===== config.mk =====
export PLATFORM = asap7
export DESIGN_NAME = act_sram_reader
export DESIGN_NICKNAME = d
export VERILOG_FILES = /design/src/rtl/act_sram_reader.sv
export SDC_FILE = /design/constraint.sdc
export NUM_CORES = 1
export LEC_CHECK = 0
export ABC_AREA = 1
export BUFFER_PORTS_ARGS = -buffer_cell BUFx4_ASAP7_75t_R
export CELL_PAD_IN_SITES_DETAIL_PLACEMENT = 0
export CELL_PAD_IN_SITES_GLOBAL_PLACEMENT = 1
export CORE_ASPECT_RATIO = 1.1
export CORE_UTILIZATION = 43
export CORNER = TC
export DETAILED_ROUTE_END_ITERATION = 12
export GPL_TIMING_DRIVEN = 0
export PLACE_DENSITY_LB_ADDON = 0.1
export SYNTH_ARGS = -nofsm -noshare
export SYNTH_HDL_FRONTEND = slang
export SYNTH_SLANG_ARGS = --single-unit

===== constraint.sdc =====
# times in ps, capacitances in fF
create_clock -name clk -period 320 [get_ports clk]
set_input_delay 32 -clock clk [delete_from_list [all_inputs] [get_ports clk]]
set_output_delay 32 -clock clk [all_outputs]
set_load 1 [all_outputs]

===== src/rtl/act_sram_reader.sv =====
// Burst reader: streams `length` words from a 1-cycle-latency SRAM into a
// 2-entry ready/valid output FIFO. Optional stride port under ACT_RD_STRIDE_EN.
module act_sram_reader (
    input  logic        clk,
    input  logic        rst,
    input  logic        start,
    input  logic [15:0] base_addr,
    input  logic [12:0] length,
`ifdef ACT_RD_STRIDE_EN
    input  logic [11:0] stride,
`endif
    output logic        busy,
    output logic        done,
    output logic        sram_cen,
    output logic [3:0]  sram_wea,
    output logic [15:0] sram_addr,
    output logic [31:0] sram_wdata,
    input  logic [31:0] sram_rdata,
    output logic        m_valid,
    input  logic        m_ready,
    output logic [31:0] m_data,
    output logic        m_last
);

    typedef enum logic [1:0] {
        IDLE,
        RUN,
        DRAIN
    } state_t;

    state_t      state_q, state_d;
    logic [11:0] addr_q, addr_d;
    logic [12:0] len_q, len_d;
    logic [12:0] issued_q, issued_d;
    logic        done_q, done_d;
    logic        inflight_q, inflight_d;
    logic        inflightLast_q, inflightLast_d;

    logic [31:0] fifoData_q [2];
    logic        fifoLast_q [2];
    logic        wrPtr_q, rdPtr_q;
    logic [1:0]  count_q;

    logic [11:0] step;
    logic        pop, push, issue, lastIssue, headLast;
    logic [2:0]  occAfterPop;
    logic        unused_base;

`ifdef ACT_RD_STRIDE_EN
    logic [11:0] step_q, step_d;
    assign step = step_q;
`else
    assign step = 12'd1;
`endif

    assign unused_base = ^base_addr[15:12];

    assign pop         = (count_q != 2'd0) && m_ready;
    assign push        = inflight_q;
    assign headLast    = fifoLast_q[rdPtr_q];
    assign lastIssue   = (issued_q == (len_q - 13'd1));
    // Reads are throttled so buffered plus in-flight words never exceed the FIFO depth.
    assign occAfterPop = {1'b0, count_q} - {2'b00, pop} + {2'b00, inflight_q};
    assign issue       = (state_q == RUN) && (occAfterPop < 3'd2);

    always_comb begin
        state_d        = state_q;
        addr_d         = addr_q;
        len_d          = len_q;
        issued_d       = issued_q;
        done_d         = 1'b0;
        inflight_d     = issue;
        inflightLast_d = issue && lastIssue;
`ifdef ACT_RD_STRIDE_EN
        step_d         = step_q;
`endif
        case (state_q)
            IDLE: begin
                if (start) begin
                    if (length != 13'd0) begin
                        state_d  = RUN;
                        addr_d   = base_addr[11:0];
                        len_d    = length;
                        issued_d = 13'd0;
`ifdef ACT_RD_STRIDE_EN
                        step_d   = stride;
`endif
                    end else begin
                        done_d = 1'b1;
                    end
                end
            end
            RUN: begin
                if (issue) begin
                    addr_d   = addr_q + step;
                    issued_d = issued_q + 13'd1;
                    if (lastIssue) begin
                        state_d = DRAIN;
                    end
                end
            end
            DRAIN: begin
                if (pop && headLast) begin
                    state_d = IDLE;
                    done_d  = 1'b1;
                end
            end
            default: state_d = IDLE;
        endcase
    end

    always_ff @(posedge clk) begin
        if (rst) begin
            state_q        <= IDLE;
            addr_q         <= 12'd0;
            len_q          <= 13'd0;
            issued_q       <= 13'd0;
            done_q         <= 1'b0;
            inflight_q     <= 1'b0;
            inflightLast_q <= 1'b0;
`ifdef ACT_RD_STRIDE_EN
            step_q         <= 12'd0;
`endif
        end else begin
            state_q        <= state_d;
            addr_q         <= addr_d;
            len_q          <= len_d;
            issued_q       <= issued_d;
            done_q         <= done_d;
            inflight_q     <= inflight_d;
            inflightLast_q <= inflightLast_d;
`ifdef ACT_RD_STRIDE_EN
            step_q         <= step_d;
`endif
        end
    end

    // SRAM data is only valid the cycle after an issued read, so capture is keyed on inflight_q.
    always_ff @(posedge clk) begin
        if (rst) begin
            fifoData_q[0] <= 32'h0;
            fifoData_q[1] <= 32'h0;
            fifoLast_q[0] <= 1'b0;
            fifoLast_q[1] <= 1'b0;
            wrPtr_q       <= 1'b0;
            rdPtr_q       <= 1'b0;
            count_q       <= 2'd0;
        end else begin
            if (push) begin
                fifoData_q[wrPtr_q] <= sram_rdata;
                fifoLast_q[wrPtr_q] <= inflightLast_q;
                wrPtr_q             <= ~wrPtr_q;
            end
            if (pop) begin
                rdPtr_q <= ~rdPtr_q;
            end
            count_q <= count_q + {1'b0, push} - {1'b0, pop};
        end
    end

    assign busy       = (state_q != IDLE);
    assign done       = done_q;
    assign sram_cen   = ~issue;
    assign sram_addr  = issue ? {4'b0000, addr_q} : 16'h0000;
    assign sram_wea   = 4'b0000;
    assign sram_wdata = 32'h0;
    assign m_valid    = (count_q != 2'd0);
    assign m_data     = m_valid ? fifoData_q[rdPtr_q] : 32'h0;
    assign m_last     = m_valid && fifoLast_q[rdPtr_q];

endmodule


==> metrics.md, run 1 <==
| Metric | Value |
|---|---|
| Outcome | finished with violations |
| Violated checks | setup timing |
| First-pass GRT wire length | 3260 um |
| Die area | 272.4 sq um |
| CTS clk-pin slew, worst paths | between 10 and 15 ps |
| Final setup viols | 2 |
| Post-synth top area share | 0.3674 |
| Final Util | 0.5986 |
| Worst Hold Endpoint | fifoData_q[0][7] |
| Final min period | roughly 320 ps |
| Via/cell ratio | ~6.4 |
| Crit. End Element | flop |
| H-tree level count | 4 |
| DP HPWL | roughly 1500 um |
| Worst-Skew Late Latency | 82 ps |
| Inserted Clock Buffers | 17 |
| Clk_skew | 5.766 ps |
| Share of cells above drive strength 1 | 0.4508 |
| Antenna fix cells | 0 |
| Synth Cell Area | 90.47 sq um |
| Final worst slack | -3.456 ps |
| Max Clk Rate | slightly above 3 GHz |
| Post-synth cell types | 32 |
| DR pass1 iterations | 4 |
| Final Non-Filler Cells | 1168 |
| Async set-reset flop share out of synthesis | 0 |
| R2R Path Start | count_q[1] |
| RSZ-0062 raised after global routing | true |
| Drt drc | 0 |
| Vias | 7440 |
| HP Class | in -> reg |
| Core area | 208.2 sq um |
| DIE WIDTH | 15.83 um |
| WL per Instance | between 1.5 and 2 um |
| CP Launch Type | flop |
| WP data arrival | 388 ps |
| Hold depth | 3 |
| Top cells by area, synth | DFFHQNx1 37%, AO32x1 8.5%, NAND2x1 8.4% |
| 1st-iter DRT viols | 128 |
| Sequential element share of the synthesized area | 0.3674 |
| Least-Margin Pin Slew | 70.49 ps |
| Pre-CTS WS | 2.551 ps |
| Longest Clk Path Bufs | 2 |
| IO Pins | 154 |
| Most common flop cell mapped by yosys | DFFHQNx1 |
| Reg2Reg Depth | 12 |
| Area Overhead vs Synth | 37.76% |
| Yosys warns | 1 |
| CTS tree | built |
| Root buffer cell | BUFx4 |
| CP Class | reg -> reg |
| Leading area contributor after synthesis | DFFHQNx1 |
| Routed WL | roughly 2100 um |
| Leakage | about 120 nW |
| Slew HR | 0.7797 |
| Initial Util | 0.4345 |
| Gr usage total | 0.09194 |
| Routability cong. | 0.5469 |
| Most frequent cells after synthesis | 119 x INVx1, 114 x DFFHQNx1, 87 x NAND2x1 |
| Largest net degree at the start of global routing | 17 |
| Simple-gate share of the synthesized area | 0.2396 |
| HP Start | sram_rdata[7] |
| Adder-cell share of the synthesized area | 0 |
| Post-synthesis compound-gate area fraction | 0.2483 |
| Buffers on Ports | 108 |
| Avg Cell Area, Syn | 0.1203 sq um |
| Placed Cells incl. Taps | 1011 |
| Main combinational cell family by area after synthesis | compound AO/OA/AOI/OAI gates |
| Worst endpoint required time | ~380 ps |
| Fin. max-slew vios | 0 |
| Maximum vdd ir drop | about 0.0052 V |
| Remaining global-route overflow | 0 |
| Fin nets | 1108 |
| RR Endpoint | issued_q[10] |
| Hold Fails Final Rpt | 0 |
| Maximum fanout along the worst path | 8 |
| Antenna Violating Nets Remaining | 0 |
| R2r setup slk | -3 ps |
| Row cnt | 56 |
| PD cells | 10800 nW/um^2 |
| Chip height | around 17 um |
| Syn Inst Count | 752 |
| Maxcap violations | 0 |
| Crit share post-route | 1.011 |
| XOR/XNOR Fraction of Synth Area | 0.01434 |
| Number of global-route vias before repair | 7257 |
| Most common cell in the synthesized netlist | INVx1 |
| TritonCTS Sinks | ~110 |
| Synthesized flop and latch total | between 100 and 150 |
-- cells by family after synthesis --
kind of cell / Yosys count
AO/OA/AOI/OAI: 201
XOR/XNOR: 8
buffers and inverters: 207
flip-flops: 114
other: 1
AND/OR/NAND/NOR: 221
-- per-layer routing --
metal  vias up  track usage  wire length [um]  part of all wire
M7           -            0                 0                 0
M6           0            0                 0                 0
M5           0      0.02843                78             0.037
M4         121      0.02556               130             0.062
M3         357       0.2067              1129              0.54
M2        3921       0.1822               743              0.36
M1        3041            -                 -                 -
-- timing repair --
item	in CTS	in global routing
gates cloned	0	2
setup endpoints to repair	46	67
gates resized for setup	47	23
setup buffers	10	23
pin swaps	5	7
hold buffers	89	1
endpoints found under the hold margin	91	2
-- registers in the layout, indices dropped and copies added (netlist names), named ones only --
name,flops
fifoLast_q,2
len_q,13
addr_q,12
state_q,2
done,1
rdPtr_q,1
count_q,2
inflight_q,1
fifoData_q,64
inflightLast_q,1
wrPtr_q,1
issued_q,13
-- critical path, cell delays in order, from the launching register on --
cell and delay (ps):
DFFHQNx1 57, INVx2 16, NAND3x2 21, AOI21x1 21
BUFx3 27, NOR3x2 16, INVx4 11, BUFx3 21
NAND2x2 30, INVx2 16, BUFx6f 23, OR3x1 29
AOI21x1 13
-- cell usage in the layout (no fill, tap or decap), types with 6 or more instances in the layout --
cell	n
BUFx4f	22
AOI21x1	23
NOR2x2	7
OA21x2	20
OR2x2	6
OAI21x1	16
XOR2x2	6
TIELOx1	40
BUFx2	160
AND3x1	28
NOR2x1	38
OR3x1	7
BUFx6f	15
AND2x2	18
NAND2x2	8
BUFx3	35
DFFHQNx1	113
BUFx10	21
AO21x1	25
INVx1	116
AO32x1	66
NAND3x1	8
NAND2x1	86
BUFx4	89
OA211x2	48
-- worst max path at each step --
stage          slack, ps  startpoint        endpoint
2_1_floorplan         17    len_q[4]      state_q[0]
3_3_place_gp           4    len_q[4]  inflightLast_q
3_5_place_dp           3    len_q[1]  inflightLast_q
4_1_cts               -6  count_q[0]   sram_addr[11]
5_1_grt              -13  count_q[1]    issued_q[10]
6_report              -3  count_q[1]    issued_q[10]
-- where the power goes --
part / switching (mW) / internal (mW)
combinational: 0.132 / 0.134
clock: 0.191 / 0.424
sequential: 0.0153 / 0.450
total: 0.338 / 1.01
-- area by class of cell --
| type | count | area, sq um |
|---|---|---|
| Tie cell | 40 | 1.750 |
| Sequential cell | 114 | 33.26 |
| Timing Repair Buffer | 233 | 21.20 |
| Tap cell | 112 | 3.266 |
| Buffer | 85 | 7.071 |
| Clock inverter | 4 | 0.4082 |
| Fill cell | 1160 | 83.57 |
| Inverter | 122 | 5.482 |
| Multi-Input combinational cell | 430 | 45.87 |
| Clock buffer | 28 | 6.328 |
-- metrics by stage --
step | cell area, sq um | setup TNS [ps] | power [mW] | hold slack [ps]
6_report | 124.6 | -4.199 | 1.345 | 3.159
5_1_grt | 124.6 | -285.5 | 1.376 | 0.01656
4_1_cts | 121.8 | -7.894 | 1.333 | 0.006571
3_5_place_dp | 106.5 | 0 | 0.7003 | 58.48
3_3_place_gp | 106.5 | 0 | 0.6982 | 57.43
2_1_floorplan | 92.17 | 0 | 0.6497 | 41.44
(Power assumes the default switching activity.)
==> inputs of run 2 (changes only) <==
CORE_ASPECT_RATIO = 0.5   (was 1.1)
==> metrics.md, run 2 (synthesis results as in run 1) <==
| Metric | Value |
|---|---|
| Outcome | finished with violations |
| PD cells | 10280 nW/um^2 (-4.8%) |
| Biggest register | fifoData_q |
| Design Area, Final | 121.7 sq um (-2.3%) |
| Final setup viols | 11 (+9) |
| Worst hold slack | 4.492 ps (+1.333 ps) |
| Violated checks | setup timing |
| Hold Fails Final Rpt | 0 (unchanged) |
| Fin. max-slew vios | 0 (unchanged) |
| IO Pins | 154 (unchanged) |
| Worst Hold Endpoint | addr_q[8] |
| Final Non-Filler Cells | 1124 (-3.8%) |
| Leakage | 121.4 nW (-2.2%) |
| Antenna Violating Nets Remaining | 0 (unchanged) |
| Vias | 7409 (-0.42%) |
| Reg2Reg Depth | 11 (-1) |
| Share of cells above drive strength 1 | 0.4448 (-0.005996) |
| Fin nets | 1102 (-0.54%) |
| Register area | 33.26 sq um (unchanged) |
| Remaining global-route overflow | 0 (unchanged) |
| Area Overhead vs Synth | 34.57% |
| Core area | 204.5 sq um (-1.8%) |
| CP Launch Type | flop |
| Least-Margin Pin Slew | 69.30 ps (-1.183 ps) |
| Top flop regs | fifoData_q x64, issued_q x13, len_q x13 |
| Routability cong. | 0.5506 (+0.68%) |
| Clk_skew | 5.252 ps (-0.5132 ps) |
| M4 WL | 157 um (+21%) |
| Footprint of the multi-input gates | 45.69 sq um (-0.38%) |
| R2r setup slk | 6 ps (+9 ps) |
| Fill cell count | 1199 (+3.4%) |
| Initial Util | 0.4425 (+0.007963) |
| Longest Clk Path Bufs | 2 (unchanged) |
| Maxcap violations | 0 (unchanged) |
| Most common cell after layout, fill and taps aside | BUFx2 |
| HP Class | in -> reg |
| Row cnt | 37 (-34%) |
| Worst endpoint required time | 288 ps (-97 ps) |
| Crit. End Element | primary output |
| Number of global-route vias before repair | 6893 (-5.0%) |
| RR Endpoint | issued_q[10] |
| Hold depth | 4 (+1) |
| Routed WL | 2019 um (-3.0%) |
| Maximum vdd ir drop | 0.004661 V (-11%) |
| First-pass GRT wire length | 3199 um (-1.9%) |
| Wl on M2 | 832 um (+12%) |
| Drt drc | 0 (unchanged) |
| Slew HR | 0.7834 (+0.003698) |
| DP HPWL | 1480 um (-2.1%) |
| Via/cell ratio | 6.592 (+3.5%) |
| Worst-Skew Late Latency | 84 ps (about the same) |
| DIE WIDTH | 22.51 um (+42%) |
| CP Class | reg -> out |
| Buffers on Ports | 108 (unchanged) |
| 1st-iter DRT viols | 172 (+34%) |
| Pre-CTS WS | -3.184 ps (-5.735 ps) |
| Max FFs per register | 64 (unchanged) |
| DR pass1 iterations | 3 (-1) |
| CTS clk-pin slew, worst paths | 14 ps (about the same) |
| Final Util | 0.5955 (-0.003149) |
| CTS tree | built |
| Chip height | 12.26 um (-29%) |
| HP Start | base_addr[8] |
| WP data arrival | 294 ps (-94 ps) |
| Placed cell areas | 105.4 sq um (-1.0%) |
| M3 WL | 935 um (-17%) |
| H-tree level count | 4 (unchanged) |
| Largest net degree at the start of global routing | 17 (unchanged) |
| R2R Path Start | count_q[0] |
| Commonest non-fill, non-tap cells in the layout | 162 x BUFx2, 116 x INVx1, 113 x DFFHQNx1 |
| TritonCTS Sinks | 114 (unchanged) |
| Crit share post-route | 1.019 (+0.007714) |
| Inserted Clock Buffers | 17 (unchanged) |
| Final min period | 325.9 ps (+2.468 ps) |
| Max Clk Rate | 3.068 GHz (-0.76%) |
| Root buffer cell | BUFx4 |
| Die area | 275.9 sq um (+1.3%) |
| Final worst slack | -5.925 ps (-2.468 ps) |
| WL per Instance | 1.796 um (+0.82%) |
| Gr usage total | 0.08986 (-0.002080) |
| Worst-path cell chain | OR2x2 -> AOI21x1 -> NOR2x1 -> BUFx3 -> AND3x1 -> BUFx4f |
| Placed Cells incl. Taps | 973 (-3.8%) |
| Max incr delay on CP | 67 ps (+11 ps) |
| Antenna fix cells | 0 (unchanged) |
| Slowest cell on the critical path | DFFHQNx1 |
| Maximum fanout along the worst path | 5 (-3) |
| RSZ-0062 raised after global routing | true |
==> run 2: area by class of cell <==
class | count | share of cell area
tie | 40 | 0.01437
inverter | 122 | 0.04503
clock inverter | 8 | 0.005868
sequential | 114 | 0.2732
clock buffer | 24 | 0.04072
tap | 74 | 0.01772
multi-input combinational | 430 | 0.3753
timing repair buffer | 227 | 0.1702
buffer | 85 | 0.05760
==> run 2: critical path, delay by kind of cell (launching register included) <==
kind	cells	cell delay (ps)
buffers and inverters	2	46
DFF	1	67
AOI/OAI and AO/OA	1	16
and+or+nand+nor	3	81
==> run 2: power breakdown <==
group | switching, mW | total (mW) | leakage [nW] | internal, mW
logic | 0.130 | 0.259 | 87.8 | 0.129
clock network | 0.195 | 0.528 | 8.26 | 0.333
registers | 0.0148 | 0.464 | 25.3 | 0.450
==> run 2: how the worst max path moves through the flow <==
stage | slack (ps) | from | cells past startpoint | end
2_1_floorplan | 17 | len_q[4] | 10 | state_q[0]
3_3_place_gp | 1 | len_q[4] | 10 | inflightLast_q
3_5_place_dp | -3 | len_q[4] | 10 | inflightLast_q
4_1_cts | -10 | count_q[0] | 6 | sram_addr[3]
5_1_grt | -20 | count_q[0] | 6 | sram_addr[2]
6_report | -6 | count_q[0] | 6 | sram_addr[2]
==> run 2: through the flow <==
step | TNS, ps | power [mW]
after floorplan | 0 | 0.6497
after global placement | 0 | 0.6986
after detailed placement | -3.184 | 0.6998
after CTS | -82.68 | 1.246
after global routing | -268.6 | 1.286
final | -39.50 | 1.252
==> run 2: what timing repair did <==
item,CTS,global route
gates cloned,1,1
endpoints found under the setup margin,48,63
hold buffers,90,2
gates resized for setup,40,31
pin swaps,6,6
setup buffers,12,13
endpoints found under the hold margin,91,2
==> run 2: per-layer routing <==
layer	global-route usage	vias to the layer above	part of all wire
M1	-	3030	-
M2	0.2086	3873	0.41
M3	0.1731	389	0.46
M4	0.02719	117	0.078
M5	0.03074	0	0.047
M6	0	0	0
M7	0	-	0
==> inputs of run 3 (changes only) <==
==> constraint.sdc (replaced) <==
# times in ps, capacitances in fF
create_clock -name clk -period 320 [get_ports clk]
set_input_delay 16 -clock clk [delete_from_list [all_inputs] [get_ports clk]]
set_output_delay 16 -clock clk [all_outputs]
set_load 1 [all_outputs]
==> metrics.md, run 3 (synthesis results as in run 1) <==
| Metric | Value |
|---|---|
| Biggest register | fifoData_q |
| 1st-iter DRT viols | 181 (+5.2%) |
| RSZ-0062 raised after global routing | true |
| Root buffer cell | BUFx4 |
| Routability cong. | 0.5506 (unchanged) |
| WP data arrival | 293 ps (about the same) |
| Fin. max-slew vios | 0 (unchanged) |
| Least-Margin Pin Slew | 69.31 ps (+0.007614 ps) |
| Number of global-route vias before repair | 7331 (+6.4%) |
| Share of cells above drive strength 1 | 0.4800 (+0.03524) |
| H-tree level count | 4 (unchanged) |
| R2r setup slk | 14 ps (+8 ps) |
| Fill cell count | 1191 (-0.67%) |
| CP Launch Type | flop |
| Worst-path cell chain | INVx2 -> NAND3x1 -> AOI21x1 -> BUFx6f -> NOR3x2 -> INVx4 -> NOR2x1 -> BUFx4 |
| Chip height | 12.26 um (unchanged) |
| Crit share post-route | 0.9658 (-0.05271) |
| Vias | 7776 (+5.0%) |
| HP Start | base_addr[8] |
| Final setup viols | 0 (-11) |
| DP HPWL | 1480 um (unchanged) |
| HP Class | in -> reg |
| Routed WL | 2063 um (+2.2%) |
| Maxcap violations | 0 (unchanged) |
| Drt drc | 0 (unchanged) |
| Clk_skew | 5.507 ps (+0.2547 ps) |
| Area Overhead vs Synth | 39.24% |
| R2R Path Start | count_q[1] |
| Internal power | 0.9168 mW (+0.54%) |
| Maximum fanout along the worst path | 5 (unchanged) |
| Commonest non-fill, non-tap cells in the layout | 252 x BUFx2, 116 x INVx1, 113 x DFFHQNx1 |
| Slowest cell on the critical path | DFFHQNx1 |
| RR Endpoint | issued_q[10] |
| M4 WL | 151 um (-3.8%) |
| Worst Hold Endpoint | addr_q[8] |
| Gr usage total | 0.09260 (+0.002733) |
| Reg2Reg Depth | 11 (unchanged) |
| Fin nets | 1177 (+6.8%) |
| Antenna fix cells | 0 (unchanged) |
| Row cnt | 37 (unchanged) |
| Outcome | completed |
| Maximum vdd ir drop | 0.004472 V (-4.1%) |
| Longest Clk Path Bufs | 2 (unchanged) |
| Worst endpoint required time | 304 ps (+16 ps) |
| TritonCTS Sinks | 114 (unchanged) |
| Final min period | 309.1 ps (-16.87 ps) |
| Max Clk Rate | 3.236 GHz (+5.5%) |
| Core area | 204.5 sq um (unchanged) |
| Die area | 275.9 sq um (unchanged) |
| Hold depth | 5 (+1) |
| Wl on M2 | 854 um (+2.6%) |
| P_sw | 0.3409 mW (+0.42%) |
| Power Total | 1.258 mW (+0.51%) |
| CTS clk-pin slew, worst paths | 14 ps (about the same) |
| DIE WIDTH | 22.51 um (unchanged) |
| PD cells | 9985 nW/um^2 (-2.9%) |
| Design Area, Final | 126.0 sq um (+3.5%) |
| Antenna Violating Nets Remaining | 0 (unchanged) |
| CP Class | reg -> out |
| Slew HR | 0.7834 (about the same) |
| Largest net degree at the start of global routing | 17 (unchanged) |
| DR pass1 iterations | 4 (+1) |
| First-pass GRT wire length | 3315 um (+3.6%) |
| IO Pins | 154 (unchanged) |
| WL per Instance | 1.721 um (-4.2%) |
| Hold Fails Final Rpt | 0 (unchanged) |
| Remaining global-route overflow | 0 (unchanged) |
| M3 WL | 969 um (+3.6%) |
| Max incr delay on CP | 56 ps (-12 ps) |
| Clock Power Share | 0.420 (-0.002) |
| Sw Ratio | 0.2710 (about the same) |
| Buffers on Ports | 108 (unchanged) |
| Initial Util | 0.4425 (unchanged) |
| Via/cell ratio | 6.485 (-1.6%) |
| Placed cell areas | 105.4 sq um (unchanged) |
| Crit. End Element | primary output |
| Reg power frac | 0.369 (-0.002) |
| Inserted Clock Buffers | 17 (unchanged) |
| Comb power frac | 0.211 (+0.004) |
| Worst-Skew Late Latency | 84 ps (about the same) |
| Top flop regs | fifoData_q x64, issued_q x13, len_q x13 |
| Leakage | 124.8 nW (+2.8%) |
| Max FFs per register | 64 (unchanged) |
| CTS tree | built |
| Most common cell after layout, fill and taps aside | BUFx2 |
[run 3: cell types whose count changed in the layout (fill, tap and decap cells not counted), sizes merged]
cell,delta
BUF,+75
[run 3: worst max-delay path: cells and delay by family, from the launching register on]
kind | cells | cell delay [ps]
DFF | 1 | 56
buffers and inverters | 4 | 85
and+or+nand+nor | 3 | 45
AOI/OAI and AO/OA | 1 | 22
[run 3: cell type report]
cell class                 instances  area, sq um  share of cell area
buffer                            85        6.692             0.05313
inverter                         122        5.453             0.04329
clock inverter                     8       0.7144            0.005671
clock buffer                      24        4.957             0.03935
sequential                       114        33.26              0.2640
multi-input combinational        430        45.50              0.3612
tie                               40        1.750             0.01389
timing repair buffer             302        25.49              0.2023
tap                               74        2.158             0.01713
[run 3: worst max-delay path by stage]
stage               start              to  slack, ps  depth (start not counted)
2_1_floorplan    len_q[4]      state_q[0]         17                         10
3_3_place_gp     len_q[4]  inflightLast_q          1                         10
3_5_place_dp     len_q[4]  inflightLast_q         -3                         10
4_1_cts        count_q[1]   sram_addr[10]       0.07                          7
5_1_grt        count_q[1]   sram_addr[11]         -2                          8
6_report       count_q[1]   sram_addr[11]         11                          8
[run 3: stage by stage]
stage	worst slack [ps]	instances	hold slack [ps]	setup TNS [ps]	utilization
floorplan	17.43	791	25.44	0	-
global placement	0.9510	973	51.24	0	0.5153
detailed placement	-3.184	973	51.86	-3.184	0.5153
CTS	0.06531	1190	0.2281	0	0.6115
global route	-1.828	1199	1.390	-6.997	0.6161
finish	10.94	1199	5.082	0	0.6161
[run 3: repair_timing]
action                     CTS  global route
gates resized for setup     16             7
pin swaps                    4             7
hold endpoints to repair    93             2
setup endpoints to repair   42            50
setup buffers                6             8
hold buffers               179             1
[run 3: metal layers]
metal / vias up / track usage / part of all wire
M1: 3181 / - / -
M2: 4091 / 0.2144 / 0.41
M3: 390 / 0.1806 / 0.47
M4: 114 / 0.02734 / 0.073
M5: 0 / 0.02998 / 0.043
M6: 0 / 0 / 0
M7: - / 0 / 0
[run 3: power by group through the flow]
stage | Sequential [mW] | Clock, mW | Combinational, mW
6_report | 0.464 | 0.528 | 0.265
3_3_place_gp | 0.478 | 0 | 0.221
5_1_grt | 0.465 | 0.548 | 0.279
3_5_place_dp | 0.478 | 0 | 0.222
4_1_cts | 0.465 | 0.533 | 0.259
2_1_floorplan | 0.476 | 0 | 0.173
